This design was run with a modified .lib file in place of the original IHP SG13G2 PDK's. Gate delays, capacitances and power were changed (see the excerpt below), so these are not the results of the original IHP SG13G2. The PDK's .lef, .gds and wire RC files are unchanged.

`src/rtl/pipe_stage_reg_pkg.sv`:
```
//------------------------------------------------------------------------------
// Module  : pipe_pkg
// Brief   : Shared state encoding and bubble-value helpers for pipeline stage regs.
// Revision: 1.0 - initial release
//------------------------------------------------------------------------------
`default_nettype none

package pipe_pkg;

  typedef enum logic [1:0] {
    EMPTY = 2'd0,
    FULL  = 2'd1,
    SKID  = 2'd2
  } state_t;

  localparam logic [31:0]  MIPS_NOP    = 32'h0000_0000;
  localparam int unsigned  c_nop_max_w = 1024;

  // Wide vector of back-to-back NOP words; callers size-cast it to their payload width.
  function automatic logic [c_nop_max_w-1:0] nop_fill();
    return {(c_nop_max_w/32){MIPS_NOP}};
  endfunction

endpackage

`default_nettype wire

```
`src/rtl/pipe_stage_reg.sv`:
```
//------------------------------------------------------------------------------
// Module  : pipe_stage_reg
// Brief   : Valid/ready pipeline register with one-entry skid buffer, flush and
//           saturating stall counter; invalid outputs present a bubble value.
// Revision: 1.0 - initial release
//------------------------------------------------------------------------------
`default_nettype none

module pipe_stage_reg
  import pipe_pkg::*;
#(
  parameter int unsigned         DATA_W    = 64,
  parameter logic [DATA_W-1:0]   NOP_VALUE = DATA_W'(nop_fill()),
  parameter int unsigned         CNT_W     = 16
) (
  input  logic              clk,
  input  logic              rst_n,
  input  logic              flush,
  input  logic              in_valid,
  output logic              in_ready,
  input  logic [DATA_W-1:0] in_data,
  output logic              out_valid,
  input  logic              out_ready,
  output logic [DATA_W-1:0] out_data,
  output logic [CNT_W-1:0]  stall_cnt
);

  localparam logic [CNT_W-1:0] c_stall_max = '1;

  state_t            r_state;
  logic [DATA_W-1:0] r_main;
  logic [DATA_W-1:0] r_skid;
  logic              r_out_valid;
  logic              r_in_ready;
  logic [CNT_W-1:0]  r_stall_cnt;

  logic w_in_xfer;
  logic w_out_xfer;

  assign w_in_xfer  = in_valid && r_in_ready;
  assign w_out_xfer = r_out_valid && out_ready;

  always_ff @(posedge clk or negedge rst_n) begin
    if (!rst_n) begin
      r_state     <= EMPTY;
      r_main      <= NOP_VALUE;
      r_skid      <= NOP_VALUE;
      r_out_valid <= 1'b0;
      r_in_ready  <= 1'b1;
      r_stall_cnt <= '0;
    end else begin
      // Stall accounting survives flush; only reset clears it.
      if (r_out_valid && !out_ready && (r_stall_cnt != c_stall_max))
        r_stall_cnt <= r_stall_cnt + 1'b1;

      if (flush) begin
        r_state     <= EMPTY;
        r_main      <= NOP_VALUE;
        r_out_valid <= 1'b0;
        r_in_ready  <= 1'b1;
      end else begin
        case (r_state)
          EMPTY: begin
            if (w_in_xfer) begin
              r_state     <= FULL;
              r_main      <= in_data;
              r_out_valid <= 1'b1;
            end
          end
          FULL: begin
            if (w_in_xfer && w_out_xfer) begin
              r_main <= in_data;
            end else if (w_out_xfer) begin
              r_state     <= EMPTY;
              r_main      <= NOP_VALUE;
              r_out_valid <= 1'b0;
            end else if (w_in_xfer) begin
              // Downstream stalled while upstream still sent: park the newcomer.
              r_state    <= SKID;
              r_skid     <= in_data;
              r_in_ready <= 1'b0;
            end
          end
          SKID: begin
            if (w_out_xfer) begin
              r_state    <= FULL;
              r_main     <= r_skid;
              r_in_ready <= 1'b1;
            end
          end
          default: begin
            r_state     <= EMPTY;
            r_main      <= NOP_VALUE;
            r_out_valid <= 1'b0;
            r_in_ready  <= 1'b1;
          end
        endcase
      end
    end
  end

  assign in_ready  = r_in_ready;
  assign out_valid = r_out_valid;
  assign out_data  = r_main;
  assign stall_cnt = r_stall_cnt;

endmodule

`default_nettype wire

```
`config.mk`:
```
export PLATFORM = ihp-sg13g2
export DESIGN_NAME = pipe_stage_reg
export DESIGN_NICKNAME = d
export VERILOG_FILES = /design/src/rtl/pipe_stage_reg_pkg.sv /design/src/rtl/pipe_stage_reg.sv
export SDC_FILE = /design/constraint.sdc
export NUM_CORES = 1
export LEC_CHECK = 0
export ABC_CLOCK_PERIOD_IN_PS = 1300
export BUFFER_PORTS_ARGS = -buffer_cell sg13g2_buf_2
export CELL_PAD_IN_SITES_DETAIL_PLACEMENT = 0
export CELL_PAD_IN_SITES_GLOBAL_PLACEMENT = 1
export CORE_UTILIZATION = 45
export CTS_CLUSTER_SIZE = 8
export DETAILED_ROUTE_END_ITERATION = 8
export GPL_TIMING_DRIVEN = 0
export LIB_FILES = /design/modified/sg13g2_stdcell_typ_1p20V_25C.lib
export PLACE_DENSITY_LB_ADDON = 0.2
export SKIP_CTS_REPAIR_TIMING = 1
export SYNTH_ARGS = -nofsm -noshare
export SYNTH_HDL_FRONTEND = slang
export SYNTH_SLANG_ARGS = --single-unit
```
`constraint.sdc`:
```
create_clock -name clk -period 1.3 [get_ports clk]
set_input_delay 0.13 -clock clk [delete_from_list [all_inputs] [get_ports clk]]
set_output_delay 0.13 -clock clk [all_outputs]
set_load 0.005 [all_outputs]
```
`ihp-sg13g2_excerpts/config.mk`:
```
# Some lines of ihp-sg13g2/config.mk
# A value set with ?= is a default, which the design's own settings replace.
export DONT_USE_CELLS += \
sg13g2_lgcp_1 \
sg13g2_sighold \
sg13g2_slgcp_1 \
sg13g2_dfrbp_2
export MIN_ROUTING_LAYER    ?= Metal2
export MAX_ROUTING_LAYER    ?= Metal5
```
`ihp-sg13g2_excerpts/tech.lef`:
```
# Some lines of ihp-sg13g2/lef/sg13g2_tech.lef
LAYER Metal1
  TYPE ROUTING ;
  DIRECTION HORIZONTAL ;
  PITCH 0.42 ;
  WIDTH 0.16 ;
END Metal1
LAYER Metal2
  TYPE ROUTING ;
  DIRECTION VERTICAL ;
  PITCH 0.48 ;
  WIDTH 0.20 ;
END Metal2
LAYER Metal3
  TYPE ROUTING ;
  DIRECTION HORIZONTAL ;
  PITCH 0.42 ;
  WIDTH 0.20 ;
END Metal3
LAYER Metal4
  TYPE ROUTING ;
  DIRECTION VERTICAL ;
  PITCH 0.48 ;
  WIDTH 0.20 ;
END Metal4
LAYER Metal5
  TYPE ROUTING ;
  DIRECTION HORIZONTAL ;
  PITCH 0.42 ;
  WIDTH 0.20 ;
END Metal5
# Some lines of ihp-sg13g2/lef/sg13g2_stdcell.lef
SITE CoreSite
  CLASS CORE ;
  SIZE 0.48 BY 3.78 ;
END CoreSite
```
`ihp-sg13g2_excerpts/setRC.tcl`:
```
# Some lines of ihp-sg13g2/setRC.tcl
# Resistance in kohm and capacitance in pF, per um of wire. Final timing uses extracted values instead.
set_layer_rc -layer Metal2 -resistance 2.53519E-03 -capacitance 1.69121E-04
set_layer_rc -layer Metal3 -resistance 1.54329E-03 -capacitance 1.82832E-04
set_layer_rc -layer Metal4 -resistance 6.31424E-04 -capacitance 1.66454E-04
set_layer_rc -layer Metal5 -resistance 6.84051E-04 -capacitance 8.57431E-05
set_wire_rc -signal -resistance 2.07259E-03 -capacitance 1.73072E-04
set_wire_rc -clock -resistance 2.48603E-03 -capacitance 1.44812E-04
```
`ihp-sg13g2_excerpts/modified/cells.lib`:
```
/* modified .lib (not the original values) */
/* Excerpt of the modified library that the flow read. It holds, for a selection of cell families,
   the type with the most total area after synthesis of run 1. It also covers part of the worst
   setup path after synthesis of run 1. Delay tables are given for some arcs of that path, cut to
   the rows and columns near its slews and loads. Where several tables fit an arc's edges, the
   slowest sets its delay; tables that set no delay on this path are left out. The other tables are
   samples, cut to their first index points. Everything else is left out. */
/* /design/modified/sg13g2_stdcell_typ_1p20V_25C.lib (modified) */
library (sg13g2_stdcell_typ_1p20V_25C) {
  delay_model : table_lookup;
  capacitive_load_unit (1,pf);
  leakage_power_unit : "1pW";
  time_unit : "1ns";
  voltage_unit : "1V";
  input_threshold_pct_fall : 50;
  input_threshold_pct_rise : 50;
  nom_voltage : 1.2;
  output_threshold_pct_fall : 50;
  output_threshold_pct_rise : 50;
  slew_lower_threshold_pct_fall : 20;
  slew_lower_threshold_pct_rise : 20;
  slew_upper_threshold_pct_fall : 80;
  slew_upper_threshold_pct_rise : 80;
  power_lut_template (POWER_7x7ds1) {
    variable_1 : input_transition_time;
    variable_2 : total_output_net_capacitance;
  }
  lu_table_template (TIMING_DELAY_7x7ds1) {
    variable_1 : input_net_transition;
    variable_2 : total_output_net_capacitance;
  }
  power_lut_template (passive_POWER_7x1ds1) {
    variable_1 : input_transition_time;
  }
  cell (sg13g2_a21oi_1) {
    area : 9.072;
    cell_leakage_power : 104.174;
    pin (Y) {
      direction : "output";
      function : "!((A1*A2)+B1)";
      timing () {
        related_pin : "A1";
        timing_sense : negative_unate;
        timing_type : combinational;
        cell_rise (TIMING_DELAY_7x7ds1) {
          index_1 ("0.0186, 0.0966");
          index_2 ("0.001, 0.0234, 0.039");
          values ( \
            "0.0426883, 0.16262, 0.24455", \
            "0.0661095, 0.192157, 0.274473" \
          );
        }
      }
    }
    pin (A1) {
      direction : "input";
      capacitance : 0.00226044;
    }
    pin (A2) {
      direction : "input";
      capacitance : 0.00228712;
    }
    pin (B1) {
      direction : "input";
      capacitance : 0.00215872;
    }
  }
  cell (sg13g2_and2_1) {
    area : 9.072;
    cell_leakage_power : 86.6943;
    pin (X) {
      direction : "output";
      function : "(A*B)";
      timing () {
        related_pin : "A";
        timing_sense : positive_unate;
        timing_type : combinational;
        cell_rise (TIMING_DELAY_7x7ds1) {
          index_1 ("0.0186, 0.0966");
          index_2 ("0.001, 0.0234");
          values ( \
            "0.0629826, 0.128328", \
            "0.0935628, 0.159833" \
          );
        }
      }
    }
    pin (A) {
      direction : "input";
      capacitance : 0.00256799;
    }
    pin (B) {
      direction : "input";
      capacitance : 0.00256148;
    }
  }
  cell (sg13g2_buf_1) {
    area : 7.2576;
    cell_leakage_power : 62.8807;
    pin (X) {
      direction : "output";
      function : "A";
    }
    pin (A) {
      direction : "input";
      capacitance : 0.00208232;
    }
  }
  cell (sg13g2_buf_8) {
    area : 23.5872;
    pin (X) {
      direction : "output";
      function : "A";
      timing () {
        related_pin : "A";
        timing_sense : positive_unate;
        timing_type : combinational;
        cell_rise (TIMING_DELAY_7x7ds1) {
          index_1 ("0.0186, 0.0966");
          index_2 ("0.001, 0.1872");
          values ( \
            "0.0519595, 0.119701", \
            "0.087121, 0.155956" \
          );
        }
      }
    }
    pin (A) {
      direction : "input";
      capacitance : 0.00788052;
    }
  }
  cell (sg13g2_dfrbpq_1) {
    area : 48.9888;
    cell_leakage_power : 306.31;
    pin (Q) {
      direction : "output";
      function : "IQ";
      timing () {
        related_pin : "CLK";
        timing_sense : non_unate;
        timing_type : rising_edge;
        cell_rise (TIMING_DELAY_7x7ds1) {
          index_1 ("0.0186, 0.0966, 0.174");
          index_2 ("0.001, 0.0234, 0.039");
          values ( \
            "0.162564, 0.230418, 0.275467", \
            "0.201638, 0.27009, 0.315259", \
            "0.228334, 0.29666, 0.341818" \
          );
        }
      }
    }
    pin (CLK) {
      direction : "input";
      capacitance : 0.00254811;
      internal_power () {
        rise_power (passive_POWER_7x1ds1) {
          index_1 ("0.0186, 0.0966");
          values ( \
            "0.0110468, 0.0106605" \
          );
        }
      }
    }
    pin (D) {
      direction : "input";
      capacitance : 0.00130605;
    }
    pin (RESET_B) {
      direction : "input";
      capacitance : 0.00467973;
    }
    ff (IQ,IQN) {
      clear : "RESET_B'";
      clocked_on : "CLK";
      next_state : "D";
    }
  }
  cell (sg13g2_inv_1) {
    area : 5.4432;
    cell_leakage_power : 48.5125;
    pin (Y) {
      direction : "output";
      function : "!(A)";
      timing () {
        related_pin : "A";
        timing_sense : negative_unate;
        timing_type : combinational;
        cell_rise (TIMING_DELAY_7x7ds1) {
          index_1 ("0.0186, 0.0966");
          index_2 ("0.001, 0.0234, 0.039");
          values ( \
            "0.0156292, 0.0645216, 0.0973841", \
            "0.0302734, 0.096808, 0.13098" \
          );
        }
      }
    }
    pin (A) {
      direction : "input";
      capacitance : 0.00217926;
    }
  }
  cell (sg13g2_mux2_1) {
    area : 18.144;
    cell_leakage_power : 263.583;
    pin (X) {
      direction : "output";
      function : "(!S*A0)+(S*A1)";
      timing () {
        related_pin : "A0";
        timing_sense : positive_unate;
        timing_type : combinational;
        cell_rise (TIMING_DELAY_7x7ds1) {
          index_1 ("0.0186, 0.0966");
          index_2 ("0.001, 0.0234, 0.039");
          values ( \
            "0.0590995, 0.111927, 0.145133", \
            "0.0856657, 0.138743, 0.172021" \
          );
        }
      }
      internal_power () {
        related_pin : "S";
        rise_power (POWER_7x7ds1) {
          index_1 ("0.0186, 0.0966");
          index_2 ("0.001, 0.0234, 0.039");
          values ( \
            "0.00608144, 0.00633644, 0.00635486", \
            "0.00602024, 0.00626231, 0.00630144" \
          );
        }
      }
    }
    pin (A0) {
      direction : "input";
      capacitance : 0.00283616;
    }
    pin (A1) {
      direction : "input";
      capacitance : 0.0029423;
    }
    pin (S) {
      direction : "input";
      capacitance : 0.00515132;
    }
  }
  cell (sg13g2_nand2b_2) {
    area : 14.5152;
    pin (Y) {
      direction : "output";
      function : "!(!A_N*B)";
      timing () {
        related_pin : "B";
        timing_sense : negative_unate;
        timing_type : combinational;
        cell_fall (TIMING_DELAY_7x7ds1) {
          index_1 ("0.0186, 0.0966");
          index_2 ("0.001, 0.0468");
          values ( \
            "0.0283214, 0.132969", \
            "0.0500049, 0.175487" \
          );
        }
      }
    }
    pin (A_N) {
      direction : "input";
      capacitance : 0.00224367;
    }
    pin (B) {
      direction : "input";
      capacitance : 0.00572797;
    }
  }
  cell (sg13g2_nand3_1) {
    area : 9.072;
    cell_leakage_power : 73.2352;
    pin (Y) {
      direction : "output";
      function : "!(A*B*C)";
    }
    pin (A) {
      direction : "input";
      capacitance : 0.00293737;
    }
    pin (B) {
      direction : "input";
      capacitance : 0.00306968;
    }
    pin (C) {
      direction : "input";
      capacitance : 0.00303875;
    }
  }
  cell (sg13g2_nor2_1) {
    area : 7.2576;
    cell_leakage_power : 58.0465;
    pin (Y) {
      direction : "output";
      function : "!(A+B)";
    }
    pin (A) {
      direction : "input";
      capacitance : 0.00310149;
    }
    pin (B) {
      direction : "input";
      capacitance : 0.00297744;
    }
  }
  cell (sg13g2_nor4_2) {
    area : 21.7728;
    pin (Y) {
      direction : "output";
      function : "!(A+B+C+D)";
      timing () {
        related_pin : "A";
        timing_sense : negative_unate;
        timing_type : combinational;
        cell_rise (TIMING_DELAY_7x7ds1) {
          index_1 ("0.0186, 0.0966, 0.174");
          index_2 ("0.001, 0.0468, 0.078");
          values ( \
            "0.121212, 0.420864, 0.621838", \
            "0.148959, 0.449211, 0.650907", \
            "0.167112, 0.470503, 0.672428" \
          );
        }
      }
    }
    pin (A) {
      direction : "input";
      capacitance : 0.00587406;
    }
    pin (B) {
      direction : "input";
      capacitance : 0.0058315;
    }
    pin (C) {
      direction : "input";
      capacitance : 0.0057855;
    }
    pin (D) {
      direction : "input";
      capacitance : 0.00564465;
    }
  }
  cell (sg13g2_o21ai_1) {
    area : 9.072;
    cell_leakage_power : 148.169;
    pin (Y) {
      direction : "output";
      function : "!((A1+A2)*B1)";
      timing () {
        related_pin : "A1";
        timing_sense : negative_unate;
        timing_type : combinational;
        cell_rise (TIMING_DELAY_7x7ds1) {
          index_1 ("0.0186, 0.0966, 0.174");
          index_2 ("0.001, 0.0234, 0.039");
          values ( \
            "0.0474575, 0.158775, 0.234999", \
            "0.0676973, 0.181783, 0.258207", \
            "0.0808576, 0.201473, 0.278177" \
          );
        }
      }
      internal_power () {
        related_pin : "B1";
        rise_power (POWER_7x7ds1) {
          index_1 ("0.0186, 0.0966, 0.174");
          index_2 ("0.001, 0.0234, 0.039");
          values ( \
            "0.00160531, 0.00209212, 0.00208489", \
            "0.00145993, 0.00186839, 0.00190533", \
            "0.00160048, 0.00173127, 0.00186052" \
          );
        }
      }
    }
    pin (A1) {
      direction : "input";
      capacitance : 0.00333783;
    }
    pin (A2) {
      direction : "input";
      capacitance : 0.00330719;
    }
    pin (B1) {
      direction : "input";
      capacitance : 0.00317753;
    }
  }
  cell (sg13g2_xnor2_1) {
    area : 14.5152;
    cell_leakage_power : 196.715;
    pin (Y) {
      direction : "output";
      function : "!(A^B)";
      timing () {
        related_pin : "B";
        timing_sense : positive_unate;
        timing_type : combinational;
        when : "A";
        cell_fall (TIMING_DELAY_7x7ds1) {
          index_1 ("0.0966, 0.174");
          index_2 ("0.001, 0.0234");
          values ( \
            "0.109156, 0.207502", \
            "0.130985, 0.230546" \
          );
        }
      }
    }
    pin (A) {
      direction : "input";
      capacitance : 0.00545314;
    }
    pin (B) {
      direction : "input";
      capacitance : 0.00493566;
    }
  }
}
```
(results with the modified .lib)
# Use of the excerpt's cells after synthesis of run 1
# synth_cell_usage
cell_type	n	total_area_um2
dfrbpq_1	148	7250.3
mux2_1	134	2431.3
o21ai_1	73	662.3
nand3_1	72	653.2
buf_1	30	217.7
a21oi_1	12	108.9
nor2_1	12	87.1
inv_1	9	49.0
buf_8	2	47.2
and2_1	5	45.4
xnor2_1	2	29.0
nor4_2	1	21.8
nand2b_2	1	14.5
types not in the excerpt (10)	114	936.2
total	615	12553.8

# Slew, load and delay along the worst setup path after synthesis of run 1
# Ideal clock, no wire load.
# synth_launch
path_type	register to register
launch_clock_arrival_ns	0.0000
# synth_path_arcs
cell_type	pins	edges	in_slew_ns	fanout	load_cap_pF	arc_delay_ns
dfrbpq_1	CLK -> Q	rise -> rise	0.0000	2	0.0130	0.1896
buf_8	A -> X	rise -> rise	0.0658	7	0.0237	0.0816
nand2b_2	B -> Y	rise -> fall	0.0255	3	0.0122	0.0563
nor4_2	A -> Y	fall -> rise	0.0530	8	0.0243	0.2862
nand4_1	B -> Y	rise -> fall	0.2880	1	0.0049	0.1782
xnor2_1	B -> Y	fall -> fall	0.1282	1	0.0013	0.1194
# synth_path_end
arrival_ns	0.9113
required_ns	1.1716
slack_ns	0.2603

(results with the modified .lib)
==> results of run 1 <==
## worst reg2reg max path: cells and delay by family (launching register included)
| family | cells | stage delay (ps) |
|---|---|---|
| multiplexers | 1 | 130 |
| AND/OR/NAND/NOR | 3 | 260 |
| buffers and inverters | 5 | 520 |
| flip-flops | 1 | 200 |
## cell families (layout without fill, tap and decap cells)
family,after synthesis,in the layout,synth area share [%]
simple gates,185,185,12.5
flops,148,148,57.8
mux,134,134,19.4
compound gates,85,85,6.14
buf+inv,60,403,3.92
xor+xnor,3,3,0.347
## registers in the layout (all words and copies together), names as in the netlist
| signal | cells |
|---|---|
| in_ready | 1 |
| stall_cnt | 16 |
| r_skid | 64 |
| r_state | 2 |
| out_valid | 1 |
| out_data | 64 |
## final timing paths
kind,from,endpoint,slack [ps],depth (start not counted)
min in group asynchronous,rst_n,stall_cnt[1],130,2
max,out_valid,out_data[52],60,9
min,in_valid,in_ready,20,3
min reg2reg,out_data[16],out_data[16],290,1
max reg2reg,out_valid,out_data[52],60,9
max in group asynchronous,rst_n,out_data[16],530,5
## cell usage after synthesis, types with 2 or more instances
cell and instances:
sg13g2_nor2_1 12, sg13g2_and3_1 2, sg13g2_nand4_1 8, sg13g2_nor2b_1 2, sg13g2_a21oi_1 12, sg13g2_mux2_1 134, sg13g2_nand2_1 75, sg13g2_buf_8 2
sg13g2_and2_1 5, sg13g2_dfrbpq_1 148, sg13g2_nor3_1 5, sg13g2_nand3_1 72, sg13g2_o21ai_1 73, sg13g2_buf_1 30, sg13g2_buf_2 18, sg13g2_inv_1 9
sg13g2_xnor2_1 2
## area by class of cell
| cell class | instances | area share [%] |
|---|---|---|
| inverters | 9 | 0.283 |
| repair buffers | 284 | 18.1 |
| flip-flops and latches | 148 | 41.9 |
| multi-input cells | 407 | 27.8 |
| plain buffers | 49 | 2.56 |
| clock buffers | 61 | 9.33 |
## layer usage
metal	track usage [%]	wire length [um]	up-vias
Metal4	0.108	337	0
Metal2	21.3	15100	2685
Metal3	14.7	12600	88
Metal1	-	-	2956
Metal5	0	0	-
## power groups by stage
stage | combinational, mW | clock (mW) | sequential [mW]
3_3_place_gp | 1.40 | 0 | 8.33
4_1_cts | 1.51 | 3.98 | 8.32
6_report | 1.62 | 3.94 | 8.33
2_1_floorplan | 0.856 | 0 | 8.23
5_1_grt | 1.80 | 4.18 | 8.42
3_5_place_dp | 1.50 | 0 | 8.35
## per-stage QoR
stage | hold slack [ps] | worst slack [ps]
final | 19.2 | 62.8
after global routing | 9.84 | 0.629
after CTS | -52.2 | -314
after detailed placement | 290 | -311
after global placement | 288 | -693
after floorplan | 231 | 260
==> metrics list, run 1 <==
* Cell variety after synth: 23
- For this run, design rule violations remaining after detail routing come to 0.
- Leakage Power: 641 nW
- GRT Resource Usage Total: under 10%
* Via count of the first global-routing pass: 6,008
* Fin. max-slew vios: 0
* Period utilization: 95.2%
- Violations in the final reports: max-fanout violations
- In this run the cell area of the synthesized design comes to 12,600 um2.
* Maximum number of pins on one net before global-route repair: 17
- STA puts the critical path data arrival time at 1440 ps.
- Crit-path leading delay family: buffers and inverters
- Synthesis produced a netlist with a net count of 684.
- Initial standard-cell utilization of the core: ~46%
* Count of clock tree sinks: 148
* Synthesis-stage register bit count: 148
- Number of endpoints failing setup at the final stage: 0
- Class of the worst hold path: primary input to register
- DP HPWL: 21,000 um
* Number of endpoints with negative hold slack in the final report: 0
* Switching Fraction: 19.8%
- Worst-skew pair later-pin latency: 320 ps
* Number of fillers in the final layout: 1,269
- Sequential share of power: 59.9%
- Compared with the post-synthesis result, the final layout area differs by 37.8%.
* Dominant cell type by area after synthesis: sg13g2_dfrbpq_1
- Each instance of the synthesized netlist takes up on average 20.4 um2.
* Register cell area after layout: 7250 um2
- Share of the synthesized area in the top cell type: slightly below 60%
- In the final layout, the multi-input gates occupy 4820 um2.
- For this run, the share of the core covered by cells in the final layout is 63.9%.
- The worst setup path is launched from a register.
- Die Span Y: 202 um
- The initialized floorplan defines 43 standard-cell rows.
- Post-layout nets: 1,017
- Initial drt markers: 228
- Portion of total power attributed to combinational logic: 11.7%
- 151 I/O pins were placed.
- For this design, the slowest cell found on the critical path is sg13g2_dfrbpq_1.
* Cells along the critical path: buf_8 > nand2_2 > nor2_1 > nor3_1 > buf_2 > buf_8 > buf_2 > buf_4 > mux2_1
- Clk root buf: sg13g2_buf_8
- Counting tap cells, the placed design contains a total of 831 instances.
* Total Die Area: 40,800 um2
- Number of warnings issued by yosys: 1
- The worst setup path is of the register to register kind.
* Wirelength per Cell: 29.2 um
- Cells after synthesis: 615
- Cell internal power was estimated by the tool at 11.1 mW.
- In this run the remaining antenna-violating nets after routing total 0.
- TritonCTS Buffers: 49
* Number of port buffers: 148
* Post-route non-filler standard cell count: 958
- The share of total power dissipated in the clock network is 28.4%.
* Final weighted congestion in routability-driven placement: 0.538
* Worst vdd ir: 6340 uV
* Number of tap cells added at floorplan: 0
- Max-cap violations in this run came to 0.
* Final setup TNS: 0 ps
- First-pass GRT wire length: 41,900 um
- STA puts the critical path data required time at 1500 ps.
- Setup repair after global routing left no endpoint under its margin.
* Vias per inst: 5.98
- In this run the deepest clock path goes through 3 buffers.
- Switch Pwr: 2.75 mW
- The initial antenna violation count is 0.
* Crit end category: register
- The H-tree was split into 5 levels.
- At the pin with the least slew margin, the transition time is 371 ps.
- The routed design has 28,000 um of wire.
* Cell area after placement: 14,400 um2
- Power consumption: 13.9 mW
- Total via count in the routed design: about 5,700
- Sequential elements use 57.8% of the synthesized area.
- Max-fanout violation count: 1
* Result of the run: finished, violations left
- Die X-Extent: ~200 um
- The post-route netlist has 28.1% of its cells at a drive strength greater than 1.
* Clock-pin slew of the registers on the worst-case setup and hold paths: 20 ps
- Relative slew slack: 85.2%
- Setup Skew: a little under 5 ps
* Ant diodes: 0
- The finished cells cover 17,300 um2.
- Core region area: 27,100 um2
- Synth top area cells: sg13g2_dfrbpq_1 (58%), sg13g2_mux2_1 (19%), sg13g2_o21ai_1 (5.3%)
- Top fanout value on the critical path: 8
- The first detailed-routing pass took 4 iterations.
- Static timing analysis puts the maximum clock frequency at between 0.8 and 0.9 GHz.
- Subtracting the final worst setup slack from the clock period gives 1240 ps.
- Primary FF master, synth: sg13g2_dfrbpq_1
- Together, buffers and inverters on the worst path number 5.
- Total power divided by cell area: around 800 nW/um2
* Leading cell type in the layout, fill and taps excluded: sg13g2_buf_2
- TritonCTS built the clock tree.
- Leaving out fill and tap cells, the most frequent cells in the layout are sg13g2_buf_2 (195), sg13g2_dfrbpq_1 (146), sg13g2_mux2_1 (134), sg13g2_nand2_1 (74), sg13g2_o21ai_1 (73).
- Summed over all layers, the global routing overflow is 0.
- Worst path max stage delay: about 200 ps
(Power assumes the default switching activity.)
==> run 2: changes to the inputs <==
- ABC_AREA: default -> 1
- CORE_UTILIZATION: 45 -> 44
- GPL_TIMING_DRIVEN: 0 -> default
(results with the modified .lib)
==> run 2 against run 1 <==
  * Clock power barely moved
  * Die area fell by 0.60%
  * The flow finishes with violations (max-fanout violations, negative setup slack)
  * Critical endpoint is now stall_cnt[7]
  * Critical path type unchanged
  * Synthesized cell count rose by 11%
==> metrics list, run 2 <==
- Number of warnings issued by yosys: 1
* Post-route antenna net violation count: 0
* Power consumption: between 15 and 20 mW
- Summed over all layers, the routed wires come to 25,000 um.
- Portion of netlist area occupied by mux cells: 9.53%
- Sequential cells were found to cover between 50% and 60% of the synthesized design area.
* Clk root buf: sg13g2_buf_8
- Most used standard cells in the synthesized netlist: sg13g2_nand2_1 (152), sg13g2_dfrbpq_1 (148), sg13g2_o21ai_1 (148)
* Maximum count of clock buffers along a single path: 3
- Max frequency: 0.685 GHz
- The number of different library cells used by synthesis comes to 18.
- Most used routing layer: Metal2
- Of the total synthesized cell area, the portion taken by XOR and XNOR cells is 1.55%.
- Cells along the critical path: nand2_2 > nor2b_2 > nand4_1 > nor2b_2 > nand4_1 > nor3_2 > nand4_1 > o21ai_1 > buf_8 > buf_1 > nand2_1 > o21ai_1
- Final Critical Period: roughly 1500 ps
- Primary FF master, synth: sg13g2_dfrbpq_1
- Pin placement for this block handled 151 I/O pins.
* Number of port buffers: 150
* Number of endpoints failing setup at the final stage: 16
* Worst path max stage delay: about 190 ps
- Across the run, the number of max-cap violations was 0.
- Averaged over all synthesized cells, the footprint is roughly 18 um2.
* Post-synthesis share of cell area spent on and, or, nand and nor gates: 11.5%
- In the final routing, the length of wire on Metal2 measures 13,500 um.
- Clock-pin slew of the registers on the worst-case setup and hold paths: 20 ps
- The area growth from synthesis to layout is 39.5%.
* Dominant cell type by area after synthesis: sg13g2_dfrbpq_1
* Total grt overflow: 0
- The die is 201 um wide.
* Metal4 wire length: 169 um
- The count of cells in the finished layout, fillers not included, comes to between 1,000 and 1,500.
* Number of fillers in the final layout: 1,327
- Initial drt markers: 208
* Worst-skew pair later-pin latency: 330 ps
- Top fanout value on the critical path: 7
- Period utilization: 112%
* Setup repair after global routing missed its margin: true
- Routability-driven placement finished with a final weighted congestion of 0.530.
* Fin. max-slew vios: 0
- Combined area of all synthesized cells: between 10,000 and 15,000 um2
- The largest individual stage delay along the critical path comes from the cell sg13g2_dfrbpq_2.
- Among all cell types in the netlist, the one instantiated most often is sg13g2_nand2_1.
- The worst hold path belongs to the class primary input to register.
* Syn_nets: around 750
- Fraction of Metal4 tracks used by global routing: 0%
* Number of tap cells added at floorplan: 0
- Transition at the pin with the smallest max-transition slack: approximately 250 ps
- Worst vdd ir: 21,800 uV
- The library cell used most frequently in the layout, excluding fill and tap cells, is sg13g2_buf_2.
- Using the TritonRoute via totals, the vias-per-cell ratio works out to around 5.5.
- Crit end category: register
- Share of post-route cells with drive strength above 1: roughly a quarter
* Global-route Metal3 utilization: 13.6%
* CTS tree: done
- In this run the number of H-tree levels came out at 5.
* DP HPWL: 18,500 um
* Standard-cell row count: 43
- The synthesized netlist devotes 11.2% of its cell area to compound gates.
- The first detailed-routing pass took 4 iterations.
* Initial standard-cell utilization of the core: 45.1%
- After synthesis, the largest area contributor takes up 59.5% of total cell area.
- Die Span Y: 201 um
* Maximum number of pins on one net before global-route repair: 17
- GRT Resource Usage Total: 8.04%
* Startpoint class of the critical path: register
* Cells after synthesis: around 680
- Dividing the detail-routed wire length by the instance count gives around 24 um.
- On the critical path the largest part of the delay comes from simple AND/OR/NAND/NOR gates.
- Main combinational cell family by area after synthesis: simple AND/OR/NAND/NOR gates
- Count of clock tree sinks: between 100 and 150
- After synthesis, the cell types taking the most area are sg13g2_dfrbpq_1 (59%), sg13g2_o21ai_1 (11%), sg13g2_mux2_1 (9.5%).
- Post-layout nets: between 1,000 and 1,500
- The routed design uses between 10,000 and 15,000 um of Metal3 wire.
- GR Layer Usage Metal2: 19.1%
- Total power divided by cell area: between 900 and 1000 nW/um2
- The synthesized design contains 148 register bits.
- Leakage Power: roughly 640 nW
* Required @ worst endpoint: 1500 ps
- TritonCTS Buffers: 49
- Via count of the first global-routing pass: 5,892
- The flow ran to the end, but the final reports show violations.
* Setup Skew: 5.94 ps
* Total via count in the routed design: 5,652
- Max-fanout violation count: 1
- Antenna violations before repair: 0
- Core region area: 27,000 um2
- The number of placed instances, taps included, is just over 900.
- CP Class: register to register
* Relative slew slack: 90.0%
* PnR worst setup slack: -159 ps
* Commonest cells after routing, fill and taps aside: sg13g2_buf_2 (183), sg13g2_o21ai_1 (148), sg13g2_dfrbpq_1 (146), sg13g2_nand2_1 (140), sg13g2_inv_1 (86)
* Most frequent cell on the critical path: sg13g2_nand4_1
* Ant diodes: 0
- Violations in the final reports: max-fanout violations, negative setup slack
- Worst path buffer plus inverter count: 2
* Number of endpoints with negative hold slack in the final report: 0
* Total Die Area: 40,600 um2
- The first global-routing pass estimated 37,800 um of wire.
* Detailed-route DRC error count: 0
- Data on the critical path arrives at its endpoint at 1660 ps.
run 2: logic make-up (layout without fill, tap and decap cells):
family / count (synthesis) / count (layout)
and+or+nand+nor: 182 / 182
AOI/OAI and AO/OA: 151 / 151
DFF: 148 / 148
buffers and inverters: 124 / 478
muxes: 64 / 64
xor gates and xnor gates: 13 / 13
run 2: per-layer routing:
layer   share of wire (%)  up-vias
Metal5                  0        -
Metal4               0.67        0
Metal3                 45       48
Metal2                 54     2569
Metal1                  -     3035
run 2: worst paths after layout:
path / start / endpoint / slack (ps) / depth (start not counted)
min: flush / r_state[0] / 20 / 4
min reg2reg: r_skid[30] / r_skid[30] / 280 / 2
max: stall_cnt[1] / stall_cnt[7] / -160 / 12
max in group asynchronous: rst_n / r_skid[54] / 820 / 3
min in group asynchronous: rst_n / out_data[61] / 110 / 2
max reg2reg: stall_cnt[1] / stall_cnt[7] / -160 / 12
run 2: tightest hold or removal path, stage by stage:
cell	delay, ps
sg13g2_buf_2	60
sg13g2_nor2_1	40
sg13g2_inv_1	30
sg13g2_a21oi_1	50
run 2: area by class of cell:
| class | count | area [um2] | area share (%) |
|---|---|---|---|
| Sequential cell | 148 | 7250 | 42.7 |
| Clock buffer | 61 | 1610 | 9.49 |
| Multi-Input combinational cell | 410 | 4170 | 24.5 |
| Timing Repair Buffer | 331 | 3500 | 20.6 |
| Inverter | 86 | 468 | 2.75 |
run 2: power breakdown:
group / internal [mW] / switching [mW]
registers: 8.58 / 0.559
clock network: 2.44 / 1.51
logic: 1.39 / 1.56
run 2: through the flow:
step	TNS, ps	hold WS, ps	util [%]	cell area (um2)	setup slack, ps
after floorplan	-3280	228	-	12200	-217
after global placement	-1010	274	52.6	14200	-92.6
after detailed placement	-1650	277	52.6	14200	-128
after CTS	-1900	-61.8	58.6	15800	-174
after global routing	-4230	16.4	63.0	17000	-259
final	-2330	21.1	63.0	17000	-159
